File: config.mk
export PLATFORM = ihp-sg13g2
export DESIGN_NAME = accum_seq
export DESIGN_NICKNAME = d
export VERILOG_FILES = /design/src/rtl/accum_pkg.sv /design/src/rtl/accum_seq_adder_8.sv /design/src/rtl/accum_seq.sv
export SDC_FILE = /design/constraint.sdc
export NUM_CORES = 1
export LEC_CHECK = 0
export BUFFER_PORTS_ARGS = -buffer_cell sg13g2_buf_2
export CORE_UTILIZATION = 55
export DETAILED_ROUTE_END_ITERATION = 7
export PLACE_DENSITY_LB_ADDON = 0.12
export SYNTH_ARGS = -nofsm -noshare
export SYNTH_HDL_FRONTEND = slang
export SYNTH_HIERARCHICAL = 1
export SYNTH_SLANG_ARGS = --single-unit
File: constraint.sdc
create_clock -name clk -period 2.4 [get_ports clk]
set_clock_uncertainty 0.05 [all_clocks]
set_input_delay 0.48 -clock clk [delete_from_list [all_inputs] [get_ports clk]]
set_output_delay 0.48 -clock clk [all_outputs]
set_load 0.01 [all_outputs]
File: src/rtl/accum_pkg.sv
// Shared types, constants and overflow/saturation helpers for the accum_seq accumulator.
package accum_pkg;

  typedef enum logic [1:0] {
    IDLE  = 2'd0,
    ACCUM = 2'd1,
    DONE  = 2'd2
  } accum_state_t;

  localparam logic       OP_ADD  = 1'b0;
  localparam logic       OP_SUB  = 1'b1;
  localparam logic [7:0] SAT_POS = 8'h7F;
  localparam logic [7:0] SAT_NEG = 8'h80;

  // Signed overflow of one step: operand signs vs. result sign, per operation.
  function automatic logic step_ovf(input logic [7:0] a, input logic [7:0] b,
                                    input logic [7:0] sum, input logic op);
    logic same_sign;
    same_sign = (a[7] == b[7]);
    if (op == OP_ADD) begin
      return same_sign && (sum[7] != a[7]);
    end else begin
      return !same_sign && (sum[7] != a[7]);
    end
  endfunction

  // On overflow the true result keeps the sign of the accumulator operand.
  function automatic logic [7:0] sat_value(input logic [7:0] a);
    return a[7] ? SAT_NEG : SAT_POS;
  endfunction

endpackage

File: src/rtl/accum_seq_adder_8.sv
// adder_8: 8-bit modulo add/subtract datapath (op=0 add, op=1 subtract); carry-out is discarded.
module adder_8
  import accum_pkg::*;
(
  input  logic [7:0] a,
  input  logic [7:0] b,
  input  logic       op,
  output logic [7:0] sum
);

  logic [7:0] b_eff_s;
  logic [8:0] full_s;

  // Subtraction as a + ~b + 1.
  assign b_eff_s = (op == OP_SUB) ? ~b : b;
  assign full_s  = {1'b0, a} + {1'b0, b_eff_s} + {8'h00, op};
  assign sum     = full_s[7:0];

endmodule

File: src/rtl/accum_seq.sv
// accum_seq: folds N streamed operands into an 8-bit accumulator and returns the result with a sticky
// signed-overflow flag. Optional ACCUM_SAT_EN clamps the accumulator on overflow instead of wrapping.
module accum_seq
  import accum_pkg::*;
#(
  parameter int          CNT_W    = 4,
  parameter logic [7:0]  INIT_ACC = 8'h00
) (
  input  logic             clk,
  input  logic             rst_n,
  input  logic             start,
  input  logic [CNT_W-1:0] len,
  input  logic             in_valid,
  output logic             in_ready,
  input  logic [7:0]       in_data,
  input  logic             in_op,
  output logic             out_valid,
  input  logic             out_ready,
  output logic [7:0]       out_data,
  output logic             out_ovf,
  output logic             busy
);

  accum_state_t     state_q, state_d;
  logic [7:0]       acc_q, acc_d;
  logic [CNT_W-1:0] cnt_q, cnt_d;
  logic             ovf_q, ovf_d;

  logic [7:0]       sum_s;
  logic             step_ovf_s;
  logic [7:0]       acc_step_s;

  adder_8 u_adder (
    .a   (acc_q),
    .b   (in_data),
    .op  (in_op),
    .sum (sum_s)
  );

  assign step_ovf_s = step_ovf(acc_q, in_data, sum_s, in_op);

`ifdef ACCUM_SAT_EN
  assign acc_step_s = step_ovf_s ? sat_value(acc_q) : sum_s;
`else
  assign acc_step_s = sum_s;
`endif

  // Next-state, accumulator, counter and sticky-overflow update.
  always_comb begin
    state_d = state_q;
    acc_d   = acc_q;
    cnt_d   = cnt_q;
    ovf_d   = ovf_q;
    case (state_q)
      IDLE: begin
        if (start) begin
          acc_d = INIT_ACC;
          ovf_d = 1'b0;
          if (len != {CNT_W{1'b0}}) begin
            cnt_d   = len;
            state_d = ACCUM;
          end else begin
            state_d = DONE;
          end
        end else begin
          state_d = IDLE;
        end
      end
      ACCUM: begin
        if (in_valid) begin
          acc_d = acc_step_s;
          cnt_d = cnt_q - {{(CNT_W-1){1'b0}}, 1'b1};
          ovf_d = ovf_q | step_ovf_s;
          if (cnt_q == {{(CNT_W-1){1'b0}}, 1'b1}) begin
            state_d = DONE;
          end else begin
            state_d = ACCUM;
          end
        end else begin
          state_d = ACCUM;
        end
      end
      DONE: begin
        if (out_ready) begin
          state_d = IDLE;
        end else begin
          state_d = DONE;
        end
      end
      default: begin
        state_d = IDLE;
      end
    endcase
  end

  // State registers with synchronous active-low reset.
  always_ff @(posedge clk) begin
    if (!rst_n) begin
      state_q <= IDLE;
      acc_q   <= INIT_ACC;
      cnt_q   <= {CNT_W{1'b0}};
      ovf_q   <= 1'b0;
    end else begin
      state_q <= state_d;
      acc_q   <= acc_d;
      cnt_q   <= cnt_d;
      ovf_q   <= ovf_d;
    end
  end

  // Result fields are forced to zero outside DONE so idle/reset outputs read as 0.
  assign in_ready  = (state_q == ACCUM);
  assign busy      = (state_q != IDLE);
  assign out_valid = (state_q == DONE);
  assign out_data  = out_valid ? acc_q : 8'h00;
  assign out_ovf   = out_valid & ovf_q;

endmodule
==> results of run 1 <==
==> state kept, by name (all words and copies together) (netlist names) <==
signal,count
ovf_q,1
cnt_q,4
state_q,2
acc_q,8
==> synth_stat cells (all sizes together) <==
master / n
and2: 26
a21oi: 15
dfrbpq: 15
xnor2: 15
nand2: 12
inv: 11
o21ai: 11
mux2: 10
nand2b: 9
nor2: 9
nand3: 8
nor2b: 7
xor2: 7
buf: 6
nor4: 5
a21o: 4
a221oi: 4
nor3: 4
or2: 4
a22oi: 3
nand4: 3
and3: 1
or3: 1
or4: 1
tiehi: 1
==> final timing paths <==
kind	from	to	slack [ns]
setup / recovery	in_op	ovf_q	0.33
hold reg to reg	ovf_q	ovf_q	0.27
setup reg to reg	acc_q[1]	ovf_q	0.45
hold / removal	ovf_q	ovf_q	0.27
==> critical path, delay by kind of cell <==
family | cells | cell delay, ns
and+or+nand+nor | 6 | 0.79
AOI/OAI and AO/OA | 2 | 0.26
xor gates and xnor gates | 2 | 0.24
buffers and inverters | 2 | 0.22
muxes | 1 | 0.10
==> through the flow <==
step | total power [mW] | hold WS [ns] | utilization, %
3_3_place_gp | 0.541 | 0.256 | 62.9
3_5_place_dp | 0.547 | 0.258 | 62.9
2_1_floorplan | 0.512 | 0.234 | -
5_1_grt | 0.683 | 0.312 | 64.0
4_1_cts | 0.649 | 0.274 | 64.0
6_report | 0.646 | 0.270 | 64.0
==> metal layers <==
layer	routed length, µm	part of all wire [%]	up-vias	GRT usage [%]
Metal1	-	-	750	-
Metal2	2860	57	592	17.9
Metal3	2010	40	27	9.93
Metal4	105	2.1	0	0
Metal5	0	0	-	0
==> final cells by class <==
cell class	instances	area [µm²]	share of cell area, %
inverter	11	65.3	2.17
tie	15	109	3.62
multi-input combinational	159	1730	57.4
clock inverter	1	5.44	0.181
timing repair buffer	37	323	10.7
sequential	15	735	24.4
clock buffer	5	45.4	1.51
==> where the power goes <==
part | total, mW | switching [mW] | internal, mW
registers | 0.370 | 0.0111 | 0.359
logic | 0.175 | 0.0907 | 0.0841
clock network | 0.102 | 0.0593 | 0.0425
total | 0.646 | 0.161 | 0.485
==> cell families (layout without fill, tap and decap cells) <==
| logic type | count (synthesis) | count (layout) | share of synthesized area (%) |
|---|---|---|---|
| mux | 10 | 10 | 6.83 |
| flops | 15 | 15 | 27.7 |
| buf+inv | 17 | 54 | 7.10 |
| compound gates | 37 | 37 | 14.4 |
| simple gates | 90 | 90 | 31.7 |
| xor+xnor | 22 | 22 | 12.0 |
| other cells | 1 | 15 | 0.273 |
==> metrics.md, run 1 <==
| Metric | Value |
|---|---|
| Status | `completed` |
| Tapcells inserted | `0` |
| Setup_tns | `0 ns` |
| Residual DRC | `0` |
| TritonCTS Buffers | `5` |
| Register area share after synthesis | `27.7%` |
| Slowest CP cell | `a22oi_1` |
| Post-CTS setup repair buffer count | `0` |
| Synth Area per Inst | `13.8 µm²` |
| Post-DR wirelength/cell | `20.5 µm` |
| P_leak | `~120 nW` |
| Die area | `0.0109 mm²` |
| Synth warn | `4` |
| Final Non-Filler Cells | `~240` |
| Antenna violations before repair | `0` |
| Crit start category | `input pin` |
| Vias per cell | `5.63` |
| CTS tree | `done` |
| Design Area, Final | `0.00301 mm²` |
| Finish-stage setup viols | `0` |
| Mapped Cells | `192` |
| Pin count of the biggest net entering global routing | `9` |
| Fin crit period | `a little over 2 ns` |
| Crit path cell chain | `buf_2 > buf_2 > xnor2_1 > nor4_2 > nand3_1 > a22oi_1 > nand4_1 > nand3_1 > xnor2_1 > nor2b_1 > mux2_1 > nand3_1 > a21oi_1` |
| Total Routed Length | `4.97 mm` |
| FMAX | `about 0.48 GHz` |
| MaxCap Viol Count | `0` |
| Clock transition at path regs | `0.05 ns` |
| Via Count | `1369` |
| Top-area cell type share of the netlist area | `~28%` |
| PwrDens | `215 mW/mm²` |
| Starting Density | `56.5%` |
| Final nets | `approximately 260` |
| Final Max Slew Viols | `0` |
| Global-route wire length before repair | `8.27 mm` |
| Die width | `104 µm` |
| Final period util | `86.3%` |
| Max-fanout violation count | `0` |
| Ports | `30` |
| Crit path top cell by count | `nand3_1` |
| Seq cells post-synth | `15` |
| Clock buffer depth | `2` |
| RSZ-0062 raised after global routing | `false` |
| Fin. Hold Viols | `0` |
| FILL cells | `285` |
| Most common cell after layout, fill and taps aside | `buf_2` |
| # rows | `18` |
| Hold depth | `2` |
| Worst setup EP type | `flop` |
| Initial DRT Pass Iterations | `4` |
| Synth area leaders | `dfrbpq_1, and2_1, xnor2_1, mux2_1, a21oi_1` |
| Worst Path Arrival | `2.08 ns` |
| Share of cells above drive strength 1 | `about 18%` |
| Largest area contributor in the netlist | `dfrbpq_1` |
| Die Ht | `104 µm` |
| Area Overhead vs Synth | `13.3%` |
| # diodes | `0` |
| Max FO, Critical Path | `7` |
| Grt ovf | `0` |
| DR iter-0 viols | `between 70 and 80` |
| Rel. slew slack | `81.1%` |
| DP Cell Count | `between 200 and 250` |
| CTS root buffer | `buf_2` |
| Most frequent cells in the layout | `buf_2, and2_1, xnor2_1, dfrbpq_1, tiehi` |
| Global-route usage over all layers | `6.69%` |
| Clock sinks | `15` |
| Maximum vdd drop | `a little under 2 mV` |
| Core Region | `0.00470 mm²` |
| Synth cell types | `36` |
| Vias in the first global route | `1394` |
| Post-DP Area | `around 0.003 mm²` |
| Hold bufs inserted after CTS | `0` |
| Critical path required time | `between 2 and 2.5 ns` |
| Hold Crit Class | `reg -> reg` |
| GPL Wtd Cong | `between 0.4 and 0.5` |
| Worst-skew pair later-pin latency | `0.19 ns` |
| Setup ws final | `0.330 ns` |
| Setup WS pre-CTS | `roughly 0.17 ns` |
| # resized after CTS | `0` |
| CP Class | `in -> reg` |
| Tightest Pin Transition | `around 0.47 ns` |
| Post-detail-place hpwl | `3.99 mm` |
| Synth Cell Area | `around 0.0027 mm²` |
| ANT nets after route | `0` |
| Max H-tree Level | `2` |
| PortBufs | `29` |
| R2r worst-path depth | `12` |
| Crit path largest cell delay | `0.19 ns` |
No activity file was read; power rests on OpenSTA's default activity.
==> inputs of run 2 (changes only) <==
--- a/config.mk
+++ b/config.mk
@@ -7,6 +7,8 @@
 export LEC_CHECK = 0
 export BUFFER_PORTS_ARGS = -buffer_cell sg13g2_buf_2
 export CORE_UTILIZATION = 55
+export CTS_BUF_LIST = sg13g2_buf_8
+export CTS_CLUSTER_DIAMETER = 100
 export DETAILED_ROUTE_END_ITERATION = 7
 export PLACE_DENSITY_LB_ADDON = 0.12
 export SYNTH_ARGS = -nofsm -noshare
==> run 2 against run 1 <==
Power increased by 20%. Register-to-register slack about the same. Worst setup slack worse by 0.064 ns. Global-route usage hardly changed. Die area unchanged. Non-clock buffer count did not move. Clock-buffer cell count is the same. Critical endpoint unchanged. Largest cell class unchanged.
==> metrics.md, run 2 (same netlist as run 1, synthesis figures left out) <==
| Metric | Value |
|---|---|
| CP Class | `in -> reg (unchanged)` |
| Ports | `30 (unchanged)` |
| Post-CTS setup repair buffer count | `0 (unchanged)` |
| Grt ovf | `0 (unchanged)` |
| Antenna violations before repair | `0 (unchanged)` |
| MaxCap Viol Count | `0 (unchanged)` |
| Post-detail-place hpwl | `3.99 mm (unchanged)` |
| Die area | `0.0109 mm² (unchanged)` |
| Tightest Pin Transition | `0.478 ns (was 0.473 ns)` |
| Critical path origin | `in_op (unchanged)` |
| Crit start category | `input pin (unchanged)` |
| Via Count | `1368 (was 1369)` |
| Core Region | `0.00470 mm² (unchanged)` |
| Initial DRT Pass Iterations | `4 (unchanged)` |
| # diodes | `0 (unchanged)` |
| PortBufs | `29 (unchanged)` |
| Vias in the first global route | `1392 (was 1394)` |
| Clock transition at path regs | `0.02 ns (was 0.05 ns)` |
| Worst R2R End | `ovf_q (unchanged)` |
| ANT nets after route | `0 (unchanged)` |
| CTS root buffer | `buf_8 (was buf_2)` |
| Crit path largest cell delay | `0.19 ns (about the same)` |
| Area Overhead vs Synth | `16.0% (was 13.3%)` |
| Total power | `776 µW (was 646 µW)` |
| Final Max Slew Viols | `0 (unchanged)` |
| Slowest CP cell | `a22oi_1 (unchanged)` |
| Most common cell after layout, fill and taps aside | `buf_2 (unchanged)` |
| Fin crit period | `2.13 ns (was 2.07 ns)` |
| Worst Path Buf+Inv | `2 (unchanged)` |
| Start point of the worst hold path | `ovf_q (unchanged)` |
| Most frequent cells in the layout | `buf_2, and2_1, xnor2_1, dfrbpq_1, tiehi (unchanged)` |
| Fin. Hold Viols | `0 (unchanged)` |
| Global-route wire length before repair | `8.26 mm (was 8.27 mm)` |
| Levels on crit path | `13 (unchanged)` |
| Worst setup EP type | `flop (unchanged)` |
| Rel. slew slack | `80.9% (was 81.1%)` |
| GPL Wtd Cong | `0.462 (unchanged)` |
| Setup_tns | `0 ns (unchanged)` |
| Die width | `104 µm (unchanged)` |
| Clock buffer depth | `2 (unchanged)` |
| Tapcells inserted | `0 (unchanged)` |
| Crit path cell chain | `buf_2 > buf_2 > xnor2_1 > nor4_2 > nand3_1 > a22oi_1 > nand4_1 > nand3_1 > xnor2_1 > nor2b_1 > mux2_1 > nand3_1 > a21oi_1 (unchanged)` |
| Critical path required time | `2.36 ns (was 2.41 ns)` |
| Biggest regs | `acc_q x8, cnt_q x4, state_q x2 (unchanged)` |
| Die Ht | `104 µm (unchanged)` |
| DR iter-0 viols | `80 (was 77)` |
| Hold Crit Class | `reg -> reg (unchanged)` |
| Pin count of the biggest net entering global routing | `9 (unchanged)` |
| Global-route usage over all layers | `6.68% (was 6.69%)` |
| Critical R2R Launch | `acc_q[1] (unchanged)` |
| RSZ-0062 raised after global routing | `false (unchanged)` |
| # rows | `18 (unchanged)` |
| Hold bufs inserted after CTS | `0 (unchanged)` |
| Maximum vdd drop | `2.13 mV (was 1.97 mV)` |
| Final Non-Filler Cells | `243 (unchanged)` |
| Vias per cell | `5.63 (about the same)` |
| DP Cell Count | `237 (unchanged)` |
| R2r worst-path depth | `12 (unchanged)` |
| Delay-heaviest family, CP | `simple AND/OR/NAND/NOR gates (unchanged)` |
| # resized after CTS | `0 (unchanged)` |
| Finish-stage setup viols | `0 (unchanged)` |
| Final hold slack | `0.262 ns (was 0.270 ns)` |
| CTS tree | `done (unchanged)` |
| Final period util | `88.9% (was 86.3%)` |
| Critical path capture point | `ovf_q (unchanged)` |
| Max FFs per register | `8 (unchanged)` |
| P_leak | `113 nW (was 115 nW)` |
| Max-fanout violation count | `0 (unchanged)` |
| Setup WS pre-CTS | `0.168 ns (unchanged)` |
| Clock sinks | `15 (unchanged)` |
| Share of cells above drive strength 1 | `18.1% (unchanged)` |
| TritonCTS Buffers | `5 (unchanged)` |
| Worst-skew pair later-pin latency | `0.14 ns (was 0.19 ns)` |
| Total Routed Length | `4.97 mm (about the same)` |
| Setup ws final | `0.266 ns (was 0.330 ns)` |
| Post-DR wirelength/cell | `20.4 µm (was 20.5 µm)` |
| Biggest register | `acc_q (unchanged)` |
| Crit path top cell by count | `nand3_1 (unchanged)` |
| Residual DRC | `0 (unchanged)` |
| Worst Path Arrival | `2.09 ns (was 2.08 ns)` |
| R2R setup slack | `0.45 ns (about the same)` |
| FMAX | `0.469 GHz (was 0.483 GHz)` |
| Max H-tree Level | `2 (unchanged)` |
| Starting Density | `56.5% (unchanged)` |
| PwrDens | `252 mW/mm² (was 215 mW/mm²)` |
| Max FO, Critical Path | `7 (unchanged)` |
| Final nets | `262 (unchanged)` |
| Status | `completed (unchanged)` |
==> run 2: cell count changes in the layout (fill, tap and decap cells not counted) <==
cell / previous run / this run
buf_2: 35 / 30
buf_8: 0 / 5
==> run 2: area by class of cell <==
cell class                      instances  area (µm²)
Multi-Input combinational cell        159        1730
Fill cell                             278        1620
Sequential cell                        15         735
Timing Repair Buffer                   37         323
Clock buffer                            5         118
Tie cell                               15         109
Inverter                               11        65.3
Clock inverter                          1        5.44
==> run 2: per-stage QoR <==
step | area (µm²) | util [%]
6_report | 3080 | 65.5
5_1_grt | 3080 | 65.5
4_1_cts | 3080 | 65.5
3_5_place_dp | 2960 | 62.9
3_3_place_gp | 2960 | 62.9
2_1_floorplan | 2760 | -
==> run 2: report_power, final <==
| group | switching [mW] | internal [mW] |
|---|---|---|
| clock | 0.0746 | 0.154 |
| sequential | 0.0111 | 0.361 |
| combinational | 0.0905 | 0.0841 |
| total | 0.176 | 0.599 |
==> run 2: worst min-delay path, cell delays in order (launching register included) <==
cell and delay (ns):
dfrbpq_1 0.17, o21ai_1 0.04, a21oi_1 0.06
==> run 2: worst min-delay path by stage <==
| stage | end | depth (start not counted) | slack, ns |
|---|---|---|---|
| after detailed placement | ovf_q | 2 | 0.26 |
| after CTS | ovf_q | 2 | 0.27 |
| after global routing | ovf_q | 2 | 0.30 |
| final | ovf_q | 2 | 0.26 |
| after floorplan | ovf_q | 2 | 0.23 |
| after global placement | ovf_q | 2 | 0.26 |
==> run 2: metal layers <==
metal | up-vias | global-route usage, % | wire [µm]
Metal3 | 30 | 9.83 | 2000
Metal1 | 752 | - | -
Metal5 | - | 0 | 0
Metal4 | 0 | 0 | 118
Metal2 | 586 | 18.0 | 2850
==> inputs of run 3 (changes only) <==
--- a/config.mk
+++ b/config.mk
@@ -13,5 +13,4 @@
 export PLACE_DENSITY_LB_ADDON = 0.12
 export SYNTH_ARGS = -nofsm -noshare
 export SYNTH_HDL_FRONTEND = slang
-export SYNTH_HIERARCHICAL = 1
 export SYNTH_SLANG_ARGS = --single-unit
==> run 3 against run 2 <==
Design area grew 6.8%. First-iteration DRC count is 16% higher. Largest power group unchanged. Critical path type unchanged. Sequential share of layout area is 1.5 points lower.
==> metrics.md, run 3 <==
| Metric | Value |
|---|---|
| Status | `completed (unchanged)` |
| # diodes | `0 (unchanged)` |
| Max-fanout violation count | `0 (unchanged)` |
| FILL cells | `295 (was 278)` |
| Setup_tns | `0 ns (unchanged)` |
| Max FFs per register | `8 (unchanged)` |
| Largest area contributor in the netlist | `dfrbpq_1 (unchanged)` |
| Crit path largest cell delay | `0.29 ns (was 0.19 ns)` |
| Tapcells inserted | `0 (unchanged)` |
| Most frequent cells after synthesis | `nand2_1, nor2_1, a21oi_1 (was and2_1, dfrbpq_1, xnor2_1)` |
| RSZ-0062 raised after global routing | `false (unchanged)` |
| Synth warn | `1 (was 4)` |
| Rel. slew slack | `86.4% (was 80.9%)` |
| Most common cell in the netlist | `nand2_1 (was and2_1)` |
| Synth Area per Inst | `12.6 µm² (was 13.8 µm²)` |
| Pin count of the biggest net entering global routing | `9 (unchanged)` |
| Clock buffer depth | `2 (unchanged)` |
| Max H-tree Level | `2 (unchanged)` |
| # resized after CTS | `0 (unchanged)` |
| Post-CTS setup repair buffer count | `0 (unchanged)` |
| Post-DR wirelength/cell | `21.2 µm (was 20.4 µm)` |
| Worst-skew pair later-pin latency | `0.14 ns (about the same)` |
| Worst Path Buf+Inv | `3 (was 2)` |
| Synth cell types | `32 (was 36)` |
| FMAX | `0.522 GHz (was 0.469 GHz)` |
| Die Ht | `108 µm (was 104 µm)` |
| Die width | `108 µm (was 104 µm)` |
| GPL Wtd Cong | `0.458 (was 0.462)` |
| TritonCTS Buffers | `5 (unchanged)` |
| Hold bufs inserted after CTS | `0 (unchanged)` |
| Core Region | `0.00490 mm² (was 0.00470 mm²)` |
| Critical path required time | `2.36 ns (about the same)` |
| Crit path cell chain | `buf_2 > buf_1 > buf_1 > nand2_1 > a221oi_1 > nor2_1 > o21ai_1 > mux2_1 > o21ai_1 (was buf_2 > buf_2 > xnor2_1 > nor4_2 > nand3_1 > a22oi_1 > nand4_1 > nand3_1 > xnor2_1 > nor2b_1 > mux2_1 > nand3_1 > a21oi_1)` |
| ANT nets after route | `0 (unchanged)` |
| Crit start category | `input pin (unchanged)` |
| PortBufs | `29 (unchanged)` |
| Area Overhead vs Synth | `13.7% (was 16.0%)` |
| Global-route wire length before repair | `9.59 mm (was 8.26 mm)` |
| Slowest CP cell | `a221oi_1 (was a22oi_1)` |
| Antenna violations before repair | `0 (unchanged)` |
| Most frequent cells in the layout | `buf_2, nand2_1, nor2_1 (was buf_2, and2_1, xnor2_1, dfrbpq_1, tiehi)` |
| Mapped Cells | `229 (was 192)` |
| Ports | `30 (unchanged)` |
| Clock sinks | `15 (unchanged)` |
| Finish-stage setup viols | `0 (unchanged)` |
| PwrDens | `233 mW/mm² (was 252 mW/mm²)` |
| Initial DRT Pass Iterations | `4 (unchanged)` |
| Design Area, Final | `0.00329 mm² (was 0.00308 mm²)` |
| DR iter-0 viols | `93 (was 80)` |
| Die area | `0.0116 mm² (was 0.0109 mm²)` |
| Register area share after synthesis | `25.4% (was 27.7%)` |
| # rows | `18 (unchanged)` |
| Global-route usage over all layers | `7.41% (was 6.68%)` |
| Final period util | `79.9% (was 88.9%)` |
| Global-route Metal4 utilization | `0.639% (was 0%)` |
| Gr busiest metal | `Metal2 (unchanged)` |
| Via Count | `1677 (was 1368)` |
| CTS tree | `done (unchanged)` |
| Total Routed Length | `5.89 mm (was 4.97 mm)` |
| Worst setup EP type | `flop (unchanged)` |
| Maximum vdd drop | `2.76 mV (was 2.13 mV)` |
| Clock transition at path regs | `0.02 ns (about the same)` |
| Residual DRC | `0 (unchanged)` |
| Post-DP Area | `0.00317 mm² (was 0.00296 mm²)` |
| P_leak | `109 nW (was 113 nW)` |
| Synth Flop Type | `dfrbpq_1 (unchanged)` |
| Most common cell after layout, fill and taps aside | `buf_2 (unchanged)` |
| Share of cells above drive strength 1 | `13.7% (was 18.1%)` |
| Hold Crit Class | `reg -> reg (unchanged)` |
| MaxCap Viol Count | `0 (unchanged)` |
| Starting Density | `59.1% (was 56.5%)` |
| Fin. Hold Viols | `0 (unchanged)` |
| Worst Path Arrival | `1.87 ns (was 2.09 ns)` |
| Biggest register | `acc_q (unchanged)` |
| Seq cells post-synth | `15 (unchanged)` |
| Max FO, Critical Path | `8 (was 7)` |
| CTS root buffer | `buf_8 (unchanged)` |
| Metal2 Usage GRT | `18.1% (was 18.0%)` |
| Vias per cell | `6.03 (was 5.63)` |
| Final nets | `297 (was 262)` |
| Grt ovf | `0 (unchanged)` |
| Final Max Slew Viols | `0 (unchanged)` |
| Synth Cell Area | `0.00289 mm² (was 0.00266 mm²)` |
| CP Class | `in -> reg (unchanged)` |
| Top-area cell type share of the netlist area | `25.4% (was 27.7%)` |
| Tightest Pin Transition | `0.341 ns (was 0.478 ns)` |
| Vias in the first global route | `1721 (was 1392)` |
| Delay-heaviest family, CP | `compound AO/OA/AOI/OAI gates (was simple AND/OR/NAND/NOR gates)` |
| Biggest regs | `acc_q x8, cnt_q x4, state_q x2 (unchanged)` |
| Metal3 Resource Use GR | `11.8% (was 9.83%)` |
| Synth area leaders | `dfrbpq_1, a21oi_1, nand2_1, o21ai_1, nor2_1 (was dfrbpq_1, and2_1, xnor2_1, mux2_1, a21oi_1)` |
| Post-detail-place hpwl | `4.41 mm (was 3.99 mm)` |
| Fin crit period | `1.92 ns (was 2.13 ns)` |
==> run 3: cell count changes in the layout (fill, tap and decap cells not counted), sizes merged, moves of 3 or more <==
cell	change
a21oi	+6
a22oi	+3
and2	-13
buf	+6
mux2	-4
nand2	+11
nand3	-3
nand3b	+3
nor2	+11
nor3	+4
nor4	+3
o21ai	+6
xnor2	-5
xor2	-3
==> run 3: power breakdown <==
group	total [mW]	switching [mW]	internal, mW
Clock	0.231	0.0769	0.154
Sequential	0.370	0.0113	0.359
Combinational	0.166	0.0997	0.0667
Total	0.768	0.188	0.580
==> run 3: layout make-up <==
| type | instances | area [µm²] | area share, % |
|---|---|---|---|
| tie cells | 15 | 109 | 3.31 |
| flip-flops and latches | 15 | 735 | 22.3 |
| multi-input cells | 187 | 1890 | 57.5 |
| clock buffers | 5 | 118 | 3.59 |
| repair buffers | 43 | 365 | 11.1 |
| clock inverters | 1 | 5.44 | 0.165 |
| inverters | 12 | 65.3 | 1.99 |
==> run 3: through the flow <==
| step | total power, mW | std cells | setup WS, ns | util [%] | hold WS, ns |
|---|---|---|---|---|---|
| 2_1_floorplan | 0.497 | 243 | 0.693 | - | 0.215 |
| 4_1_cts | 0.767 | 278 | 0.525 | 67.1 | 0.235 |
| 6_report | 0.768 | 278 | 0.483 | 67.1 | 0.237 |
| 5_1_grt | 0.801 | 278 | 0.399 | 67.1 | 0.268 |
| 3_5_place_dp | 0.532 | 272 | 0.391 | 64.6 | 0.230 |
| 3_3_place_gp | 0.532 | 272 | 0.427 | 64.6 | 0.228 |
==> run 3: logic make-up (layout without fill, tap and decap cells) <==
family	Yosys count	after routing	share of synthesized area, %
AOI/OAI and AO/OA	56	56	20.2
DFF	15	15	25.4
other	1	15	0.251
muxes	6	6	3.76
and+or+nand+nor	111	111	34.4
buffers and inverters	26	61	8.97
xor gates and xnor gates	14	14	7.02
==> run 3: routing by layer <==
| metal | routed length [µm] | up-vias |
|---|---|---|
| Metal5 | 0 | - |
| Metal4 | 255 | 0 |
| Metal3 | 2630 | 49 |
| Metal2 | 3010 | 736 |
| Metal1 | - | 892 |
==> run 3: worst min-delay path: cells and delay by family (launching register included) <==
family / cells / cell delay [ns]
DFF: 1 / 0.17
and+or+nand+nor: 2 / 0.07
==> run 3: final timing paths <==
kind / from / end / slack (ns) / depth (start not counted)
setup / recovery: in_op / acc_q[7] / 0.48 / 9
hold / removal: ovf_q / ovf_q / 0.24 / 2
setup reg to reg: acc_q[4] / acc_q[7] / 0.68 / 9
hold reg to reg: ovf_q / ovf_q / 0.24 / 2
